This design was run with a modified .lib file in place of the original IHP SG13G2 PDK's. Gate delays, capacitances and power were changed (see the excerpt below), so these are not the results of the original IHP SG13G2. The PDK's .lef, .gds and wire RC files are unchanged.

--- config.mk ---
export PLATFORM = ihp-sg13g2
export DESIGN_NAME = uart_rx_frame_ctrl_flat
export DESIGN_NICKNAME = d
export VERILOG_FILES = /design/src/rtl/uart_pkg.sv /design/src/rtl/uart_rx_frame_ctrl_if.sv /design/src/rtl/uart_gap_timer.sv /design/src/rtl/uart_rx_frame_ctrl.sv /design/src/flat_wrapper.sv
export SDC_FILE = /design/constraint.sdc
export NUM_CORES = 1
export LEC_CHECK = 0
export BUFFER_PORTS_ARGS = -buffer_cell sg13g2_buf_4
export CAP_MARGIN = 30
export CORE_MARGIN = 17
export CORE_UTILIZATION = 35
export DETAILED_ROUTE_END_ITERATION = 10
export LIB_FILES = /design/modified/sg13g2_stdcell_typ_1p20V_25C.lib
export SLEW_MARGIN = 25
export SYNTH_ARGS = -nofsm -noshare
export SYNTH_HDL_FRONTEND = slang
export SYNTH_SLANG_ARGS = --single-unit
--- constraint.sdc ---
create_clock -name clk_in -period 5.95 [get_ports clk_in]
set_input_delay 0.595 -clock clk_in [delete_from_list [all_inputs] [get_ports clk_in]]
set_output_delay 0.595 -clock clk_in [all_outputs]
set_load 0.02 [all_outputs]
--- src/rtl/uart_pkg.sv ---
// -----------------------------------------------------------------------------
// uart_pkg
// Shared definitions for the UART receive frame controller:
//   - state_e    : frame controller FSM state encoding (3 bits)
//   - err_code_e : error codes reported on err_code
//   - DEFAULT_SYNC_BYTE / DEFAULT_TIMEOUT_CNT : parameter defaults
//   - frame_chk  : 8-bit XOR checksum over the three payload bytes
// -----------------------------------------------------------------------------
package uart_pkg;

    typedef enum logic [2:0] {
        S_SYNC  = 3'd0,
        S_ADDR  = 3'd1,
        S_DH    = 3'd2,
        S_DL    = 3'd3,
        S_CHK   = 3'd4,
        S_WRITE = 3'd5
    } state_e;

    typedef enum logic [1:0] {
        ERR_NONE = 2'b00,
        ERR_CHK  = 2'b01,
        ERR_TMO  = 2'b10,
        ERR_OVR  = 2'b11
    } err_code_e;

    localparam logic [7:0]  DEFAULT_SYNC_BYTE   = 8'hAA;
    localparam logic [31:0] DEFAULT_TIMEOUT_CNT = 32'd50_000;

    function automatic logic [7:0] frame_chk(input logic [7:0] addr,
                                             input logic [7:0] data_h,
                                             input logic [7:0] data_l);
        return addr ^ data_h ^ data_l;
    endfunction

endpackage

--- src/rtl/uart_rx_frame_ctrl_if.sv ---
// -----------------------------------------------------------------------------
// uart_rx_frame_ctrl_if
// Register-bank write bus between the frame controller and the register bank.
//   reg_wr_en    : write request, held until accepted
//   reg_addr     : write address, stable while reg_wr_en=1
//   reg_wr_data  : write data {DATA_H, DATA_L}, stable while reg_wr_en=1
//   reg_wr_ready : bank accepts on any rising edge with reg_wr_en & reg_wr_ready
// master = frame controller, slave = register bank.
// -----------------------------------------------------------------------------
interface uart_rx_frame_ctrl_if;

    logic        reg_wr_en;
    logic [7:0]  reg_addr;
    logic [15:0] reg_wr_data;
    logic        reg_wr_ready;

    modport master (
        output reg_wr_en,
        output reg_addr,
        output reg_wr_data,
        input  reg_wr_ready
    );

    modport slave (
        input  reg_wr_en,
        input  reg_addr,
        input  reg_wr_data,
        output reg_wr_ready
    );

endinterface

--- src/rtl/uart_gap_timer.sv ---
// -----------------------------------------------------------------------------
// uart_gap_timer
// Counts clocks between received bytes while a frame is being collected.
//   clk_in    : system clock
//   rst_n     : asynchronous active-low reset
//   clear_i   : clears the counter (byte strobe, or no frame in progress)
//   enable_i  : counts when set and not cleared
//   timeout_o : high while the counter sits at TIMEOUT_CNT, unless a clear
//               arrives in the same cycle (the byte wins over the timeout)
// -----------------------------------------------------------------------------
module uart_gap_timer #(
    parameter logic [31:0] TIMEOUT_CNT = 32'd50_000
) (
    input  logic clk_in,
    input  logic rst_n,
    input  logic clear_i,
    input  logic enable_i,
    output logic timeout_o
);

    logic [31:0] gap_cnt_q, gap_cnt_d;

    // NOTE: every variable written in an always_comb gets a default first so
    // no path leaves it unassigned, which would infer a latch.
    always_comb begin
        gap_cnt_d = gap_cnt_q;
        if (clear_i) begin
            gap_cnt_d = '0;
        end else if (enable_i) begin
            gap_cnt_d = gap_cnt_q + 32'd1;
        end
    end

    // NOTE: clocked state uses non-blocking assignments so every flop samples
    // the pre-edge values regardless of statement or block ordering.
    always_ff @(posedge clk_in or negedge rst_n) begin
        if (!rst_n) begin
            gap_cnt_q <= '0;
        end else begin
            gap_cnt_q <= gap_cnt_d;
        end
    end

    assign timeout_o = enable_i && !clear_i && (gap_cnt_q == TIMEOUT_CNT);

endmodule

--- src/rtl/uart_rx_frame_ctrl.sv ---
// -----------------------------------------------------------------------------
// uart_rx_frame_ctrl
// Hunts for SYNC_BYTE in the uart_rx_path byte stream, collects a 5-byte frame
// (SYNC, ADDR, DATA_H, DATA_L, CHK), verifies CHK == ADDR^DATA_H^DATA_L and
// issues one register write. Bad checksum, inter-byte timeout and bytes
// arriving while a write is pending are reported on err_valid/err_code.
//   clk_in, rst_n          : clock, asynchronous active-low reset
//   uart_rx_data/_done     : received byte and its one-cycle strobe
//   reg_bus (master)       : register write handshake (see interface)
//   err_valid / err_code   : one-cycle error strobe / last error code
//   frame_ok_cnt           : accepted writes, wraps at 16 bits
// -----------------------------------------------------------------------------
module uart_rx_frame_ctrl
    import uart_pkg::*;
#(
    parameter logic [7:0]  SYNC_BYTE   = DEFAULT_SYNC_BYTE,
    parameter logic [31:0] TIMEOUT_CNT = DEFAULT_TIMEOUT_CNT
) (
    input  logic                 clk_in,
    input  logic                 rst_n,
    input  logic [7:0]           uart_rx_data,
    input  logic                 uart_rx_done,
    uart_rx_frame_ctrl_if.master reg_bus,
    output logic                 err_valid,
    output logic [1:0]           err_code,
    output logic [15:0]          frame_ok_cnt
);

    state_e      state_q, state_d;
    logic [7:0]  hold_addr_q, hold_addr_d;
    logic [7:0]  hold_dh_q, hold_dh_d;
    logic [7:0]  hold_dl_q, hold_dl_d;
    logic [7:0]  wr_addr_q, wr_addr_d;
    logic [15:0] wr_data_q, wr_data_d;
    logic        err_valid_q, err_valid_d;
    err_code_e   err_code_q, err_code_d;
    logic [15:0] frame_ok_cnt_q, frame_ok_cnt_d;

    logic in_frame;
    logic timeout;

    // Only the ADDR..CHK positions are subject to the inter-byte timeout.
    assign in_frame = state_q inside {S_ADDR, S_DH, S_DL, S_CHK};

    uart_gap_timer #(
        .TIMEOUT_CNT (TIMEOUT_CNT)
    ) u_gap_timer (
        .clk_in    (clk_in),
        .rst_n     (rst_n),
        .clear_i   (uart_rx_done || !in_frame),
        .enable_i  (in_frame),
        .timeout_o (timeout)
    );

    always_comb begin
        state_d        = state_q;
        hold_addr_d    = hold_addr_q;
        hold_dh_d      = hold_dh_q;
        hold_dl_d      = hold_dl_q;
        wr_addr_d      = wr_addr_q;
        wr_data_d      = wr_data_q;
        err_valid_d    = 1'b0;
        err_code_d     = err_code_q;
        frame_ok_cnt_d = frame_ok_cnt_q;

        case (state_q)
            S_SYNC: begin
                // Non-sync bytes are dropped silently while hunting.
                if (uart_rx_done && (uart_rx_data == SYNC_BYTE)) begin
                    state_d = S_ADDR;
                end
            end
            S_ADDR: begin
                if (uart_rx_done) begin
                    hold_addr_d = uart_rx_data;
                    state_d     = S_DH;
                end
            end
            S_DH: begin
                if (uart_rx_done) begin
                    hold_dh_d = uart_rx_data;
                    state_d   = S_DL;
                end
            end
            S_DL: begin
                if (uart_rx_done) begin
                    hold_dl_d = uart_rx_data;
                    state_d   = S_CHK;
                end
            end
            S_CHK: begin
                if (uart_rx_done) begin
                    if (uart_rx_data == frame_chk(hold_addr_q, hold_dh_q, hold_dl_q)) begin
                        // Bus outputs only change here, so they are stable for
                        // the whole time reg_wr_en is high.
                        wr_addr_d = hold_addr_q;
                        wr_data_d = {hold_dh_q, hold_dl_q};
                        state_d   = S_WRITE;
                    end else begin
                        err_valid_d = 1'b1;
                        err_code_d  = ERR_CHK;
                        state_d     = S_SYNC;
                    end
                end
            end
            S_WRITE: begin
                if (reg_bus.reg_wr_ready) begin
                    state_d        = S_SYNC;
                    frame_ok_cnt_d = frame_ok_cnt_q + 16'd1;
                end
                // A byte during a pending write is lost; the write itself
                // proceeds untouched, even on the handshake cycle.
                if (uart_rx_done) begin
                    err_valid_d = 1'b1;
                    err_code_d  = ERR_OVR;
                end
            end
            default: begin
                state_d = S_SYNC;
            end
        endcase

        // The timer already masks the timeout when a byte strobe coincides.
        if (timeout) begin
            state_d     = S_SYNC;
            err_valid_d = 1'b1;
            err_code_d  = ERR_TMO;
        end
    end

    // NOTE: holding and output registers are reset along with the state so
    // every output reads zero immediately after reset, not just the FSM.
    always_ff @(posedge clk_in or negedge rst_n) begin
        if (!rst_n) begin
            state_q        <= S_SYNC;
            hold_addr_q    <= '0;
            hold_dh_q      <= '0;
            hold_dl_q      <= '0;
            wr_addr_q      <= '0;
            wr_data_q      <= '0;
            err_valid_q    <= 1'b0;
            err_code_q     <= ERR_NONE;
            frame_ok_cnt_q <= '0;
        end else begin
            state_q        <= state_d;
            hold_addr_q    <= hold_addr_d;
            hold_dh_q      <= hold_dh_d;
            hold_dl_q      <= hold_dl_d;
            wr_addr_q      <= wr_addr_d;
            wr_data_q      <= wr_data_d;
            err_valid_q    <= err_valid_d;
            err_code_q     <= err_code_d;
            frame_ok_cnt_q <= frame_ok_cnt_d;
        end
    end

    assign reg_bus.reg_wr_en   = (state_q == S_WRITE);
    assign reg_bus.reg_addr    = wr_addr_q;
    assign reg_bus.reg_wr_data = wr_data_q;
    assign err_valid           = err_valid_q;
    assign err_code            = err_code_q;
    assign frame_ok_cnt        = frame_ok_cnt_q;

endmodule

--- src/flat_wrapper.sv ---
// flat-port wrapper written by rule: the top's interface ports become plain ports
module uart_rx_frame_ctrl_flat import uart_pkg::*;
#(
    parameter logic [7:0]  SYNC_BYTE   = DEFAULT_SYNC_BYTE,
    parameter logic [31:0] TIMEOUT_CNT = DEFAULT_TIMEOUT_CNT
)
  (clk_in, rst_n, uart_rx_data, uart_rx_done, err_valid, err_code, frame_ok_cnt, reg_bus_reg_wr_en, reg_bus_reg_addr, reg_bus_reg_wr_data, reg_bus_reg_wr_ready);
  uart_rx_frame_ctrl_if reg_bus_i ();
  input  logic clk_in;
  input  logic rst_n;
  input  logic [7:0] uart_rx_data;
  input  logic uart_rx_done;
  output logic err_valid;
  output logic [1:0] err_code;
  output logic [15:0] frame_ok_cnt;
  output wire logic [$bits(reg_bus_i.reg_wr_en)-1:0] reg_bus_reg_wr_en;
  output wire logic [$bits(reg_bus_i.reg_addr)-1:0] reg_bus_reg_addr;
  output wire logic [$bits(reg_bus_i.reg_wr_data)-1:0] reg_bus_reg_wr_data;
  input wire logic [$bits(reg_bus_i.reg_wr_ready)-1:0] reg_bus_reg_wr_ready;
  assign reg_bus_reg_wr_en = reg_bus_i.reg_wr_en;
  assign reg_bus_reg_addr = reg_bus_i.reg_addr;
  assign reg_bus_reg_wr_data = reg_bus_i.reg_wr_data;
  assign reg_bus_i.reg_wr_ready = reg_bus_reg_wr_ready;
  uart_rx_frame_ctrl #(.SYNC_BYTE(SYNC_BYTE), .TIMEOUT_CNT(TIMEOUT_CNT)) u_core (.clk_in(clk_in), .rst_n(rst_n), .uart_rx_data(uart_rx_data), .uart_rx_done(uart_rx_done), .reg_bus(reg_bus_i), .err_valid(err_valid), .err_code(err_code), .frame_ok_cnt(frame_ok_cnt));
endmodule
--- ihp-sg13g2_excerpts/config.mk ---
# Some lines of ihp-sg13g2/config.mk
# A value set with ?= is a default, which the design's own settings replace.
export DONT_USE_CELLS += \
sg13g2_lgcp_1 \
sg13g2_sighold \
sg13g2_slgcp_1 \
sg13g2_dfrbp_2
export IO_PLACER_V ?= Metal2
export IO_PLACER_H ?= Metal3
export MIN_ROUTING_LAYER    ?= Metal2
export MAX_ROUTING_LAYER    ?= Metal5
--- ihp-sg13g2_excerpts/tech.lef ---
# Some lines of ihp-sg13g2/lef/sg13g2_tech.lef
LAYER Metal2
  TYPE ROUTING ;
  DIRECTION VERTICAL ;
  PITCH 0.48 ;
  WIDTH 0.20 ;
END Metal2
LAYER Metal3
  TYPE ROUTING ;
  DIRECTION HORIZONTAL ;
  PITCH 0.42 ;
  WIDTH 0.20 ;
END Metal3
LAYER Metal4
  TYPE ROUTING ;
  DIRECTION VERTICAL ;
  PITCH 0.48 ;
  WIDTH 0.20 ;
END Metal4
LAYER Metal5
  TYPE ROUTING ;
  DIRECTION HORIZONTAL ;
  PITCH 0.42 ;
  WIDTH 0.20 ;
END Metal5
# Some lines of ihp-sg13g2/lef/sg13g2_stdcell.lef
SITE CoreSite
  CLASS CORE ;
  SIZE 0.48 BY 3.78 ;
END CoreSite
--- ihp-sg13g2_excerpts/setRC.tcl ---
# Some lines of ihp-sg13g2/setRC.tcl
# kohm/um and pF/um, for estimates until the routed wires are extracted.
set_layer_rc -layer Metal2 -resistance 2.53519E-03 -capacitance 1.69121E-04
set_layer_rc -layer Metal3 -resistance 1.54329E-03 -capacitance 1.82832E-04
set_layer_rc -layer Metal4 -resistance 6.31424E-04 -capacitance 1.66454E-04
set_layer_rc -layer Metal5 -resistance 6.84051E-04 -capacitance 8.57431E-05
set_wire_rc -signal -resistance 2.07259E-03 -capacitance 1.73072E-04
set_wire_rc -clock -resistance 2.48603E-03 -capacitance 1.44812E-04
--- ihp-sg13g2_excerpts/modified/cells.lib ---
/* Modified .lib (not the original IHP SG13G2 values) */
/* Excerpt of the modified library that the flow read. It holds, for a selection of cell families,
   the type with the most instances after synthesis of the first run. It also covers part of the
   worst setup path after synthesis of the first run. Some of that path's arcs have their delay
   table, with only the index points near the path's slews and loads. Where several tables fit an
   arc's edges, the slowest sets its delay; tables that set no delay on this path are left out. The
   other tables are samples, cut to their first index points. Everything else is left out. */
/* /design/modified/sg13g2_stdcell_typ_1p20V_25C.lib (modified) */
library (sg13g2_stdcell_typ_1p20V_25C) {
  delay_model : table_lookup;
  capacitive_load_unit (1,pf);
  leakage_power_unit : "1pW";
  time_unit : "1ns";
  voltage_unit : "1V";
  nom_voltage : 1.2;
  power_lut_template (POWER_7x7ds1) {
    variable_1 : input_transition_time;
    variable_2 : total_output_net_capacitance;
  }
  lu_table_template (TIMING_DELAY_7x7ds1) {
    variable_1 : input_net_transition;
    variable_2 : total_output_net_capacitance;
  }
  power_lut_template (passive_POWER_7x1ds1) {
    variable_1 : input_transition_time;
  }
  cell (sg13g2_a21oi_1) {
    area : 9.072;
    cell_leakage_power : 256.428;
    pin (Y) {
      direction : "output";
      function : "!((A1*A2)+B1)";
      timing () {
        related_pin : "A1";
        timing_sense : negative_unate;
        timing_type : combinational;
        cell_rise (TIMING_DELAY_7x7ds1) {
          index_1 ("0.0186, 0.0966, 0.174");
          index_2 ("0.001, 0.0234, 0.039");
          values ( \
            "0.0708344, 0.269842, 0.405791", \
            "0.109698, 0.318855, 0.455445", \
            "0.130972, 0.360063, 0.498391" \
          );
        }
      }
    }
    pin (A1) {
      direction : "input";
      capacitance : 0.00373726;
      rise_capacitance : 0.00370254;
      fall_capacitance : 0.00377198;
    }
    pin (A2) {
      direction : "input";
      capacitance : 0.00378137;
      rise_capacitance : 0.00383882;
      fall_capacitance : 0.00372392;
    }
    pin (B1) {
      direction : "input";
      capacitance : 0.00356908;
      rise_capacitance : 0.00365651;
      fall_capacitance : 0.00348166;
    }
  }
  cell (sg13g2_and2_1) {
    area : 9.072;
    cell_leakage_power : 327.512;
    pin (X) {
      direction : "output";
      function : "(A*B)";
      timing () {
        related_pin : "A";
        timing_sense : positive_unate;
        timing_type : combinational;
        cell_rise (TIMING_DELAY_7x7ds1) {
          index_1 ("0.0186, 0.0966");
          index_2 ("0.001, 0.0234");
          values ( \
            "0.0941424, 0.191816", \
            "0.139852, 0.238908" \
          );
        }
      }
    }
    pin (A) {
      direction : "input";
      capacitance : 0.00333075;
      rise_capacitance : 0.00333312;
      fall_capacitance : 0.00332837;
    }
    pin (B) {
      direction : "input";
      capacitance : 0.00332232;
      rise_capacitance : 0.00339224;
      fall_capacitance : 0.00325239;
    }
  }
  cell (sg13g2_buf_1) {
    area : 7.2576;
    cell_leakage_power : 142.309;
    pin (X) {
      direction : "output";
      function : "A";
    }
    pin (A) {
      direction : "input";
      capacitance : 0.00210495;
      rise_capacitance : 0.00213224;
      fall_capacitance : 0.00207767;
    }
  }
  cell (sg13g2_buf_16) {
    area : 45.36;
    pin (X) {
      direction : "output";
      function : "A";
      timing () {
        related_pin : "A";
        timing_sense : positive_unate;
        timing_type : combinational;
        cell_fall (TIMING_DELAY_7x7ds1) {
          index_1 ("0.0186, 0.0966, 0.174");
          index_2 ("0.001, 0.3744, 0.624");
          values ( \
            "0.117409, 0.240982, 0.30748", \
            "0.186292, 0.312272, 0.378607", \
            "0.232028, 0.361805, 0.428364" \
          );
        }
      }
    }
    pin (A) {
      direction : "input";
      capacitance : 0.0158564;
      rise_capacitance : 0.0161223;
      fall_capacitance : 0.0155905;
    }
  }
  cell (sg13g2_dfrbpq_1) {
    area : 48.9888;
    cell_leakage_power : 1403.92;
    pin (Q) {
      direction : "output";
      function : "IQ";
      timing () {
        related_pin : "CLK";
        timing_sense : non_unate;
        timing_type : rising_edge;
        cell_rise (TIMING_DELAY_7x7ds1) {
          index_1 ("0.0186, 0.0966, 0.174");
          index_2 ("0.001, 0.0234, 0.039");
          values ( \
            "0.189138, 0.268083, 0.320495", \
            "0.234598, 0.314239, 0.366792", \
            "0.265658, 0.345152, 0.397692" \
          );
        }
      }
    }
    pin (CLK) {
      direction : "input";
      capacitance : 0.00252041;
      rise_capacitance : 0.00270211;
      fall_capacitance : 0.00230842;
      internal_power () {
        rise_power (passive_POWER_7x1ds1) {
          index_1 ("0.0186, 0.0966");
          values ( \
            "0.0128143, 0.0123662" \
          );
        }
      }
    }
    pin (D) {
      direction : "input";
      capacitance : 0.00129185;
      rise_capacitance : 0.00128267;
      fall_capacitance : 0.00130105;
    }
    pin (RESET_B) {
      direction : "input";
      capacitance : 0.00462886;
      rise_capacitance : 0.0046379;
      fall_capacitance : 0.00462133;
    }
    ff (IQ,IQN) {
      clear : "RESET_B'";
      clocked_on : "CLK";
      next_state : "D";
    }
  }
  cell (sg13g2_inv_1) {
    area : 5.4432;
    cell_leakage_power : 97.0249;
    pin (Y) {
      direction : "output";
      function : "!(A)";
      timing () {
        related_pin : "A";
        timing_sense : negative_unate;
        timing_type : combinational;
        cell_rise (TIMING_DELAY_7x7ds1) {
          index_1 ("0.0186, 0.0966");
          index_2 ("0.001, 0.0234, 0.039");
          values ( \
            "0.0275567, 0.113762, 0.171704", \
            "0.0533768, 0.170688, 0.230938" \
          );
        }
      }
    }
    pin (A) {
      direction : "input";
      capacitance : 0.00369901;
      rise_capacitance : 0.00376577;
      fall_capacitance : 0.00363227;
    }
  }
  cell (sg13g2_mux2_1) {
    area : 18.144;
    cell_leakage_power : 374.435;
    pin (X) {
      direction : "output";
      function : "(!S*A0)+(S*A1)";
      timing () {
        related_pin : "S";
        timing_sense : negative_unate;
        timing_type : combinational;
        when : "(A0 * !A1)";
        cell_rise (TIMING_DELAY_7x7ds1) {
          index_1 ("0.0186, 0.0966");
          index_2 ("0.001, 0.0234");
          values ( \
            "0.227657, 0.364064", \
            "0.29326, 0.429872" \
          );
        }
      }
      internal_power () {
        related_pin : "S";
        rise_power (POWER_7x7ds1) {
          index_1 ("0.0186, 0.0966");
          index_2 ("0.001, 0.0234, 0.039");
          values ( \
            "0.0144321, 0.0150372, 0.0150809", \
            "0.0142868, 0.0148613, 0.0149542" \
          );
        }
      }
    }
    pin (A0) {
      direction : "input";
      capacitance : 0.00286397;
      rise_capacitance : 0.0029077;
      fall_capacitance : 0.00282022;
    }
    pin (A1) {
      direction : "input";
      capacitance : 0.00297115;
      rise_capacitance : 0.00301471;
      fall_capacitance : 0.00292759;
    }
    pin (S) {
      direction : "input";
      capacitance : 0.00520182;
      rise_capacitance : 0.00524949;
      fall_capacitance : 0.00515415;
    }
  }
  cell (sg13g2_nand3_1) {
    area : 9.072;
    cell_leakage_power : 134.265;
    pin (Y) {
      direction : "output";
      function : "!(A*B*C)";
    }
    pin (A) {
      direction : "input";
      capacitance : 0.00406048;
      rise_capacitance : 0.00411119;
      fall_capacitance : 0.00400976;
    }
    pin (B) {
      direction : "input";
      capacitance : 0.00424338;
      rise_capacitance : 0.00439202;
      fall_capacitance : 0.00409474;
    }
    pin (C) {
      direction : "input";
      capacitance : 0.00420063;
      rise_capacitance : 0.00437135;
      fall_capacitance : 0.00402991;
    }
  }
  cell (sg13g2_nand4_1) {
    area : 10.8864;
    pin (Y) {
      direction : "output";
      function : "!(A*B*C*D)";
      timing () {
        related_pin : "C";
        timing_sense : negative_unate;
        timing_type : combinational;
        cell_fall (TIMING_DELAY_7x7ds1) {
          index_1 ("0.3294, 0.6408, 1.263");
          index_2 ("0.001, 0.0234");
          values ( \
            "0.255195, 0.615585", \
            "0.316083, 0.752075", \
            "0.39562, 0.965705" \
          );
        }
      }
    }
    pin (A) {
      direction : "input";
      capacitance : 0.00404815;
      rise_capacitance : 0.00409248;
      fall_capacitance : 0.00400381;
    }
    pin (B) {
      direction : "input";
      capacitance : 0.00424458;
      rise_capacitance : 0.00438084;
      fall_capacitance : 0.0041083;
    }
    pin (C) {
      direction : "input";
      capacitance : 0.00427099;
      rise_capacitance : 0.00442517;
      fall_capacitance : 0.00411681;
    }
    pin (D) {
      direction : "input";
      capacitance : 0.00422907;
      rise_capacitance : 0.00440099;
      fall_capacitance : 0.00405716;
    }
  }
  cell (sg13g2_nor2_1) {
    area : 7.2576;
    cell_leakage_power : 150.921;
    pin (Y) {
      direction : "output";
      function : "!(A+B)";
    }
    pin (A) {
      direction : "input";
      capacitance : 0.00340556;
      rise_capacitance : 0.00337364;
      fall_capacitance : 0.00343748;
    }
    pin (B) {
      direction : "input";
      capacitance : 0.00326935;
      rise_capacitance : 0.0033519;
      fall_capacitance : 0.00318678;
    }
  }
  cell (sg13g2_nor4_2) {
    area : 21.7728;
    pin (Y) {
      direction : "output";
      function : "!(A+B+C+D)";
      timing () {
        related_pin : "B";
        timing_sense : negative_unate;
        timing_type : combinational;
        cell_rise (TIMING_DELAY_7x7ds1) {
          index_1 ("0.0186, 0.0966, 0.174");
          index_2 ("0.001, 0.0468");
          values ( \
            "0.196844, 0.705237", \
            "0.243778, 0.75463", \
            "0.274325, 0.793913" \
          );
        }
      }
    }
    pin (A) {
      direction : "input";
      capacitance : 0.00644995;
      rise_capacitance : 0.00637543;
      fall_capacitance : 0.00652445;
    }
    pin (B) {
      direction : "input";
      capacitance : 0.00640322;
      rise_capacitance : 0.00638379;
      fall_capacitance : 0.00642264;
    }
    pin (C) {
      direction : "input";
      capacitance : 0.00635271;
      rise_capacitance : 0.00638417;
      fall_capacitance : 0.00632125;
    }
    pin (D) {
      direction : "input";
      capacitance : 0.00619805;
      rise_capacitance : 0.00640492;
      fall_capacitance : 0.00599117;
    }
  }
  cell (sg13g2_o21ai_1) {
    area : 9.072;
    cell_leakage_power : 178.562;
    pin (Y) {
      direction : "output";
      function : "!((A1+A2)*B1)";
      timing () {
        related_pin : "A1";
        timing_sense : negative_unate;
        timing_type : combinational;
        cell_rise (TIMING_DELAY_7x7ds1) {
          index_1 ("0.0186, 0.0966, 0.174");
          index_2 ("0.001, 0.0234");
          values ( \
            "0.104273, 0.348858", \
            "0.148743, 0.39941", \
            "0.177659, 0.442673" \
          );
        }
      }
    }
    pin (A1) {
      direction : "input";
      capacitance : 0.00394471;
      rise_capacitance : 0.00405309;
      fall_capacitance : 0.00383634;
    }
    pin (A2) {
      direction : "input";
      capacitance : 0.0039085;
      rise_capacitance : 0.00412722;
      fall_capacitance : 0.00368978;
    }
    pin (B1) {
      direction : "input";
      capacitance : 0.00375527;
      rise_capacitance : 0.00386056;
      fall_capacitance : 0.00364998;
    }
  }
  cell (sg13g2_or3_1) {
    area : 12.7008;
    cell_leakage_power : 279.204;
    pin (X) {
      direction : "output";
      function : "(A+B+C)";
      timing () {
        related_pin : "A";
        timing_sense : positive_unate;
        timing_type : combinational;
        cell_rise (TIMING_DELAY_7x7ds1) {
          index_1 ("0.0186, 0.0966");
          index_2 ("0.001, 0.0234, 0.039");
          values ( \
            "0.0974802, 0.199617, 0.26562", \
            "0.159217, 0.26195, 0.327892" \
          );
        }
      }
    }
    pin (A) {
      direction : "input";
      capacitance : 0.00339844;
      rise_capacitance : 0.0034123;
      fall_capacitance : 0.00338459;
    }
    pin (B) {
      direction : "input";
      capacitance : 0.0033112;
      rise_capacitance : 0.00335934;
      fall_capacitance : 0.00326305;
    }
    pin (C) {
      direction : "input";
      capacitance : 0.00314803;
      rise_capacitance : 0.0032742;
      fall_capacitance : 0.00302188;
    }
  }
  cell (sg13g2_xnor2_1) {
    area : 14.5152;
    cell_leakage_power : 364.214;
    pin (Y) {
      direction : "output";
      function : "!(A^B)";
      timing () {
        related_pin : "A";
        timing_sense : non_unate;
        timing_type : combinational;
        cell_fall (TIMING_DELAY_7x7ds1) {
          index_1 ("0.0966, 0.174");
          index_2 ("0.001, 0.0234");
          values ( \
            "0.11342, 0.265384", \
            "0.141034, 0.312238" \
          );
        }
      }
      internal_power () {
        related_pin : "B";
        rise_power (POWER_7x7ds1) {
          index_1 ("0.0186, 0.0966");
          index_2 ("0.001, 0.0234");
          values ( \
            "0.0100229, 0.00998122", \
            "0.00959801, 0.00979665" \
          );
        }
      }
    }
    pin (A) {
      direction : "input";
      capacitance : 0.00674615;
      rise_capacitance : 0.00678598;
      fall_capacitance : 0.00670632;
    }
    pin (B) {
      direction : "input";
      capacitance : 0.00610597;
      rise_capacitance : 0.00613153;
      fall_capacitance : 0.00608041;
    }
  }
  cell (sg13g2_xor2_1) {
    area : 14.5152;
    pin (X) {
      direction : "output";
      function : "(A^B)";
      timing () {
        related_pin : "A";
        timing_sense : positive_unate;
        timing_type : combinational;
        when : "!B";
        cell_rise (TIMING_DELAY_7x7ds1) {
          index_1 ("0.0186, 0.0966");
          index_2 ("0.001, 0.0234");
          values ( \
            "0.105598, 0.302291", \
            "0.159792, 0.355489" \
          );
        }
      }
    }
    pin (A) {
      direction : "input";
      capacitance : 0.00689432;
      rise_capacitance : 0.00697638;
      fall_capacitance : 0.00681226;
    }
    pin (B) {
      direction : "input";
      capacitance : 0.00616273;
      rise_capacitance : 0.00626012;
      fall_capacitance : 0.00606534;
    }
  }
}
(results with the modified .lib)
# The excerpt's cells in the synthesized netlist of the first run
synth_cell_usage:
  columns: ["cell_type", "n", "total_area_um2"]
  rows:
  - ["dfrbpq_1", 102, 4996.9]
  - ["mux2_1", 50, 907.2]
  - ["xnor2_1", 37, 537.1]
  - ["nor2_1", 30, 217.7]
  - ["xor2_1", 25, 362.9]
  - ["nand3_1", 22, 199.6]
  - ["buf_1", 22, 159.7]
  - ["nand4_1", 17, 185.1]
  - ["inv_1", 16, 87.1]
  - ["a21oi_1", 11, 99.8]
  - ["and2_1", 10, 90.7]
  - ["o21ai_1", 8, 72.6]
  - ["nor4_2", 4, 87.1]
  - ["or3_1", 4, 50.8]
  - ["buf_16", 2, 90.7]
  - ["types not in the excerpt (17)", 90, 1010.6]
  - ["total", 450, 9155.4]

# Worst setup path after synthesis of the first run, arc by arc
# No wires, ideal clock.
synth_path_start:
  path_type: "in2reg"
  input_arrival_ns: 0.5950
synth_path_arcs:
  columns: ["cell_type", "pins", "edge_in_out", "input_slew_ns", "load_pF", "cell_delay_ns", "t_out_ns"]
  rows:
  - ["buf_4", "A->X", "rise->rise", 0.0000, 0.0204, 0.1426, 0.7376]
  - ["xor2_1", "A->X", "rise->rise", 0.0685, 0.0068, 0.1909, 0.9285]
  - ["xnor2_1", "A->Y", "rise->fall", 0.1274, 0.0064, 0.1630, 1.0916]
  - ["nor4_2", "B->Y", "fall->rise", 0.0983, 0.0198, 0.4547, 1.5462]
  - ["nand4_1", "C->Y", "rise->fall", 0.4238, 0.0033, 0.3130, 1.8592]
  - ["buf_4", "A->X", "fall->fall", 0.1965, 0.0570, 0.3175, 2.1767]
  - ["buf_16", "A->X", "fall->fall", 0.1154, 0.0515, 0.2146, 2.3912]
  - ["mux2_1", "S->X", "fall->rise", 0.0538, 0.0013, 0.2590, 2.6502]
synth_capture:
  t_arrival_ns: 2.6502
  t_required_ns: 5.7944
  setup_slack_ns: 3.1442

(results with the modified .lib)
==> results.yml, run 1 <==
status:
  status: "finished, violations left"
  violations: "max-fanout violations"
grt:
  grt_overflow_total: 0
  grt_pass1_vias: 3533
  antenna_found_initial: 0
  track_usage: 0.05305
  grt_max_degree: 17
  grt_pass1_wl_um: 23660
synth:
  synthCells: 450
  synth_simple_gate_area_frac: 0.1669
  ys_seq_elements: 102
  synthXorXnorAreaFrac: 0.09830
  synth_comb_area_leader: "simple AND/OR/NAND/NOR gates"
  synthMuxAreaShare: 0.09909
  syn_avg_cell_area_sq_um: 20.35
  synth-main-ff-cell: "dfrbpq_1"
  syn-num-nets: 462
  synth.distinct_cells: 32
  synth_area_sq_mm: 0.009155
  yosys_warnings: 1
  synth_compound_area_frac: 0.02437
  ys_seq_area_frac: 0.5458
timing:
  drv_fanout: 1
  fin_tns_setup_ns: 0
  relSlewSlack: 0.3844
  worst_slew_pin_slew_ns: 1.544
  timing.fmax_mhz: 273.4
  rsz0062_at_grt: "false"
  layout_setup_ws_ns: 2.292
  period_needed_ns: 3.658
  finalSetupViolations: 0
  finalMaxSlewViolations: 0
  period_share: 0.6147
  skew_ns: 0.006051
  finalHoldViolCount: 0
cells_and_area:
  diodes: 0
  final_nets: 522
  fillers: 1490
  multi_input_area_sq_mm: 0.003558
  areaGrowthSynthToFinish_pct: 14.59
  drive_gt1_frac: 0.1680
  layout_common_cells: "dfrbpq_1, buf_4, mux2_1"
  final_common_cell: "dfrbpq_1"
  regArea_sq_mm: 0.004997
  design_area_sq_mm: 0.01049
critical_path:
  critPathKind: "flop to flop"
  startpoint_type: "flop"
  r2r_slack_ns: 2.29
  arrival_ns: 4.08
  cp_max_fo: 8
  critical_path.max_stage_delay_ns: 0.77
  endpoint_kind: "flop"
  cp_top_family: "simple AND/OR/NAND/NOR gates"
  cp_num_buf_inv: 2
  cp.required_ns: 6.37
  cpMostUsedCell: "buf_1"
  crit_chain: "xor2_1, xnor2_1, nor4_2, nand4_1, buf_1, buf_1, mux2_1"
  worst_path_max_delay_cell: "nand4_1"
clock_tree:
  numCtsBuffers: 17
  cts_tree: "done"
  clk_pin_slew_ns: 0.07
  clkLatencyLatePin_ns: 0.59
  max-clock-path-buffers: 2
  post-cts-setup-buffers: 0
  post_cts_resized: 0
  hold_buffers: 0
  htreeDepth: 4
  cts_root_buf: "buf_8"
  clock_sinks: 102
floorplan:
  pin_count: 56
  die_h_um: 195.7
  core_area_sq_mm: 0.02560
  rows: 42
  nWellTaps: 0
  die_area_sq_mm: 0.03831
  start_util: 0.3576
  die_w_um: 195.7
hold_path:
  hold_path.class: "input port to asynchronous set/reset pin"
placement:
  place_area_sq_mm: 0.009651
  gp_congestion: 0.4693
  post-place-ws_ns: 1.846
  dp_hpwl_um: 11220
  port_buffers: 55
pwr:
  p_switching_uw: 434.1
  seqPwrFrac: 0.508
  pwr-share-comb: 0.156
  switching_share: 0.1657
  power.internal_mw: 2.184
  power_frac_clock: 0.335
  total_power_mw: 2.620
  ir_drop_v: 0.004904
  cellPowerDensity_mw_per_mm2: 249.7
  leakage_nw: 1687
detailed_routing:
  drc: 0
  dr_wl_metal4_um: 574
  drtPass1Iterations: 4
  vias: 3405
  initialDrtViolationCount: 211
  drt-total-wl_um: 14740
  metal2Wirelength_um: 7868
  wl_metal3_um: 6302
  vias_per_cell: 6.573
  routedWlPerCell_um: 28.46
  ant_nets: 0
run:
  cap_violations: 0
## layer usage
layer,vias up,global-route usage,part of all wire
Metal5,-,0,0
Metal4,0,0,0.039
Metal3,89,0.07922,0.43
Metal2,1562,0.1401,0.53
Metal1,1754,-,-
## cells in the mapped netlist (7+ instances only)
library cell	instances	area, sq um
and2_1	10	90.72
nand2_1	16	116.1
nand3_1	22	199.6
mux2_1	50	907.2
and4_1	7	101.6
o21ai_1	8	72.58
a21oi_1	11	99.79
nand4_1	17	185.1
dfrbpq_1	102	4997
xnor2_1	37	537.1
inv_1	16	87.09
buf_2	9	81.65
nor4_1	14	152.4
nor3_1	10	90.72
buf_1	22	159.7
xor2_1	25	362.9
nor2_1	30	217.7
## path summary, 6_finish.rpt
check | cells after the start | start | to
setup / recovery | 7 | u_core.hold_dl_q[4] | u_core.reg_bus.reg_wr_data[14]
hold / removal | 1 | rst_n | u_core.hold_dl_q[0]
min in group clk_in | 1 | u_core.frame_ok_cnt[15] | u_core.frame_ok_cnt[15]
setup reg to reg | 7 | u_core.hold_dl_q[4] | u_core.reg_bus.reg_wr_data[14]
max in group asynchronous | 5 | rst_n | u_core.reg_bus.reg_wr_data[9]
hold reg to reg | 1 | u_core.frame_ok_cnt[15] | u_core.frame_ok_cnt[15]
## worst register-to-register path, stage by stage (launching register included)
cell and delay (ns):
dfrbpq_1 0.28, xor2_1 0.26, xnor2_1 0.20, nor4_2 0.55, nand4_1 0.77, buf_1 0.54
buf_1 0.47, mux2_1 0.42
## layout make-up
type / instances / share of cell area
Inverter: 16 / 0.008302
Multi-Input combinational cell: 289 / 0.3392
Sequential cell: 102 / 0.4763
Clock buffer: 27 / 0.08008
Timing Repair Buffer: 84 / 0.09616
## through the flow
stage / utilization / cells / hold slack [ns]
after floorplan: - / 450 / 0.4243
after global placement: 0.3769 / 491 / 0.3594
after detailed placement: 0.3769 / 491 / 0.3812
after CTS: 0.4097 / 518 / 0.3127
after global routing: 0.4097 / 518 / 0.3021
final: 0.4097 / 518 / 0.3276
## flip-flops by register name, indices dropped and copies added (netlist names)
signal,flops
u_core.err_valid,1
u_core.reg_bus.reg_addr,8
u_core.err_code,2
u_core.reg_bus.reg_wr_data,16
u_core.frame_ok_cnt,16
u_core.hold_dh_q,8
u_core.hold_addr_q,8
u_core.u_gap_timer.gap_cnt_q,32
u_core.state_q,3
u_core.hold_dl_q,8
## kinds of logic after synthesis
kind of cell,Yosys count
AND/OR/NAND/NOR,154
AO/OA/AOI/OAI,23
flip-flops,102
multiplexers,50
buffers and inverters,59
XOR/XNOR,62
## power by group through the flow
stage,combinational (mW),clock (mW),sequential (mW)
floorplan,0.338,0,1.33
global placement,0.404,0,1.35
detailed placement,0.408,0,1.35
CTS,0.411,0.890,1.33
global route,0.443,0.916,1.34
finish,0.410,0.879,1.33
No activity file was read; power rests on OpenSTA's default activity.
==> inputs of run 2 (changes only) <==
clock period = 3.6 ns   (was 5.95 ns; I/O delays follow)
(results with the modified .lib)
==> run 2 against run 1 <==
  * Count of clock-buffer cells in the layout stayed put
  * The run still ends with max-fanout violations unresolved
  * First-iteration DRC count is 28% lower
  * Final cell count is 1.4% higher
  * Power is 65% higher
  * Largest cell class unchanged
  * Worst setup slack worse by 1.8 ns
  * Sequential power is 65% higher
  * Clock power is 65% higher
  * Sequential share of layout area is 0.23 points lower
  * Flip-flop and latch count stayed put
  * Critical path depth stayed put
==> results.yml, run 2 (same netlist as run 1, synthesis figures left out) <==
critical_path:
  cp-startpoint: "u_core.hold_dl_q[4]"
  endpoint_kind: "flop"
  r2r_end: "u_core.reg_bus.reg_addr[5]"
  timing.rr.start: "u_core.hold_dl_q[4]"
  cp_max_fo: 8
  r2r_slack_ns: 0.50
  startpoint_type: "flop"
  reg2reg_depth: 7
  endpoint: "u_core.reg_bus.reg_addr[5]"
  cp.required_ns: 4.03
  arrival_ns: 3.53
  critPathKind: "flop to flop"
grt:
  antenna_found_initial: 0
  grt_pass1_vias: 3641
  grt_overflow_total: 0
  grt_pass1_wl_um: 24030
  grt_max_degree: 17
  track_usage: 0.05330
clock_tree:
  post-cts-setup-buffers: 0
  htreeDepth: 4
  post_cts_resized: 0
  cts_root_buf: "buf_8"
  clkLatencyLatePin_ns: 0.59
  clock_sinks: 102
  max-clock-path-buffers: 2
  numCtsBuffers: 17
  clk_pin_slew_ns: 0.06
  cts_tree: "done"
  hold_buffers: 0
cells_and_area:
  drive_gt1_frac: 0.1657
  design_area_sq_mm: 0.01054
  fillers: 1527
  regArea_sq_mm: 0.004997
  largest_reg_flops: 32
  layout_common_cells: "dfrbpq_1, buf_4, mux2_1"
  top_register: "u_core.u_gap_timer.gap_cnt_q"
  final_util: 0.4117
  stdcell_count: 525
  diodes: 0
  final_common_cell: "dfrbpq_1"
  areaGrowthSynthToFinish_pct: 15.14
  multi_input_area_sq_mm: 0.003558
  final_nets: 529
timing:
  finalHoldViolCount: 0
  layout_setup_ws_ns: 0.5039
  skew_ns: 0.007789
  relSlewSlack: 0.6947
  drv_fanout: 1
  worst_slew_pin_slew_ns: 0.7655
  period_needed_ns: 3.096
  rsz0062_at_grt: "false"
  hold_slack_ns: 0.08831
  finalSetupViolations: 0
  finalMaxSlewViolations: 0
  timing.fmax_mhz: 323.0
  period_share: 0.8600
  fin_tns_setup_ns: 0
pwr:
  leakage_nw: 1669
  total_power_mw: 4.316
  ir_drop_v: 0.004658
  cellPowerDensity_mw_per_mm2: 409.4
floorplan:
  die_w_um: 195.7
  core_area_sq_mm: 0.02560
  die_h_um: 195.7
  die_area_sq_mm: 0.03831
  start_util: 0.3576
  nWellTaps: 0
  rows: 42
  pin_count: 56
placement:
  dp.cells: 498
  post-place-ws_ns: 0.2694
  dp_hpwl_um: 11300
  port_buffers: 55
  place_area_sq_mm: 0.009702
  gp_congestion: 0.4648
run:
  cap_violations: 0
detailed_routing:
  ant_nets: 0
  metal2Wirelength_um: 7975
  drtPass1Iterations: 4
  initialDrtViolationCount: 152
  routedWlPerCell_um: 27.92
  drc: 0
  drt-total-wl_um: 14660
  vias: 3376
  top_layer: "Metal4"
  wl_metal3_um: 6493
  dr_wl_metal4_um: 186
  vias_per_cell: 6.430
status:
  violations: "max-fanout violations"
  status: "finished, violations left"
hold_path:
  hold_path.class: "input port to asynchronous set/reset pin"
run 2: final cells by class:
| class | instances | share of cell area |
|---|---|---|
| multi-input combinational | 289 | 0.3375 |
| sequential | 102 | 0.4740 |
| inverter | 16 | 0.008262 |
| clock buffer | 27 | 0.07969 |
| timing repair buffer | 91 | 0.1005 |
run 2: where the power goes:
group          total [mW]  internal (mW)  switching, mW
combinational       0.668          0.399          0.269
clock                1.45           1.14          0.301
sequential           2.20           2.06          0.137
total                4.32           3.61          0.708
run 2: how the worst min path moves through the flow:
stage | start | end | slack (ns)
final | rst_n | u_core.reg_bus.reg_addr[2] | 0.09
after global routing | rst_n | u_core.reg_bus.reg_addr[2] | 0.06
after CTS | rst_n | u_core.reg_bus.reg_addr[2] | 0.07
after detailed placement | u_core.frame_ok_cnt[2] | u_core.frame_ok_cnt[2] | 0.39
after global placement | u_core.frame_ok_cnt[15] | u_core.frame_ok_cnt[15] | 0.36
after floorplan | u_core.frame_ok_cnt[15] | u_core.frame_ok_cnt[15] | 0.42
run 2: critical path, cell delays in order, from the launching register on:
cell and delay [ns]:
dfrbpq_1 0.27, xor2_1 0.23, xnor2_1 0.20, nor4_2 0.54
nand4_1 0.43, buf_1 0.41, buf_1 0.44, mux2_1 0.40
run 2: per-layer routing:
metal	vias to the layer above	GRT usage
Metal1	1763	-
Metal2	1577	0.1368
Metal3	36	0.08261
Metal4	0	0
Metal5	-	0
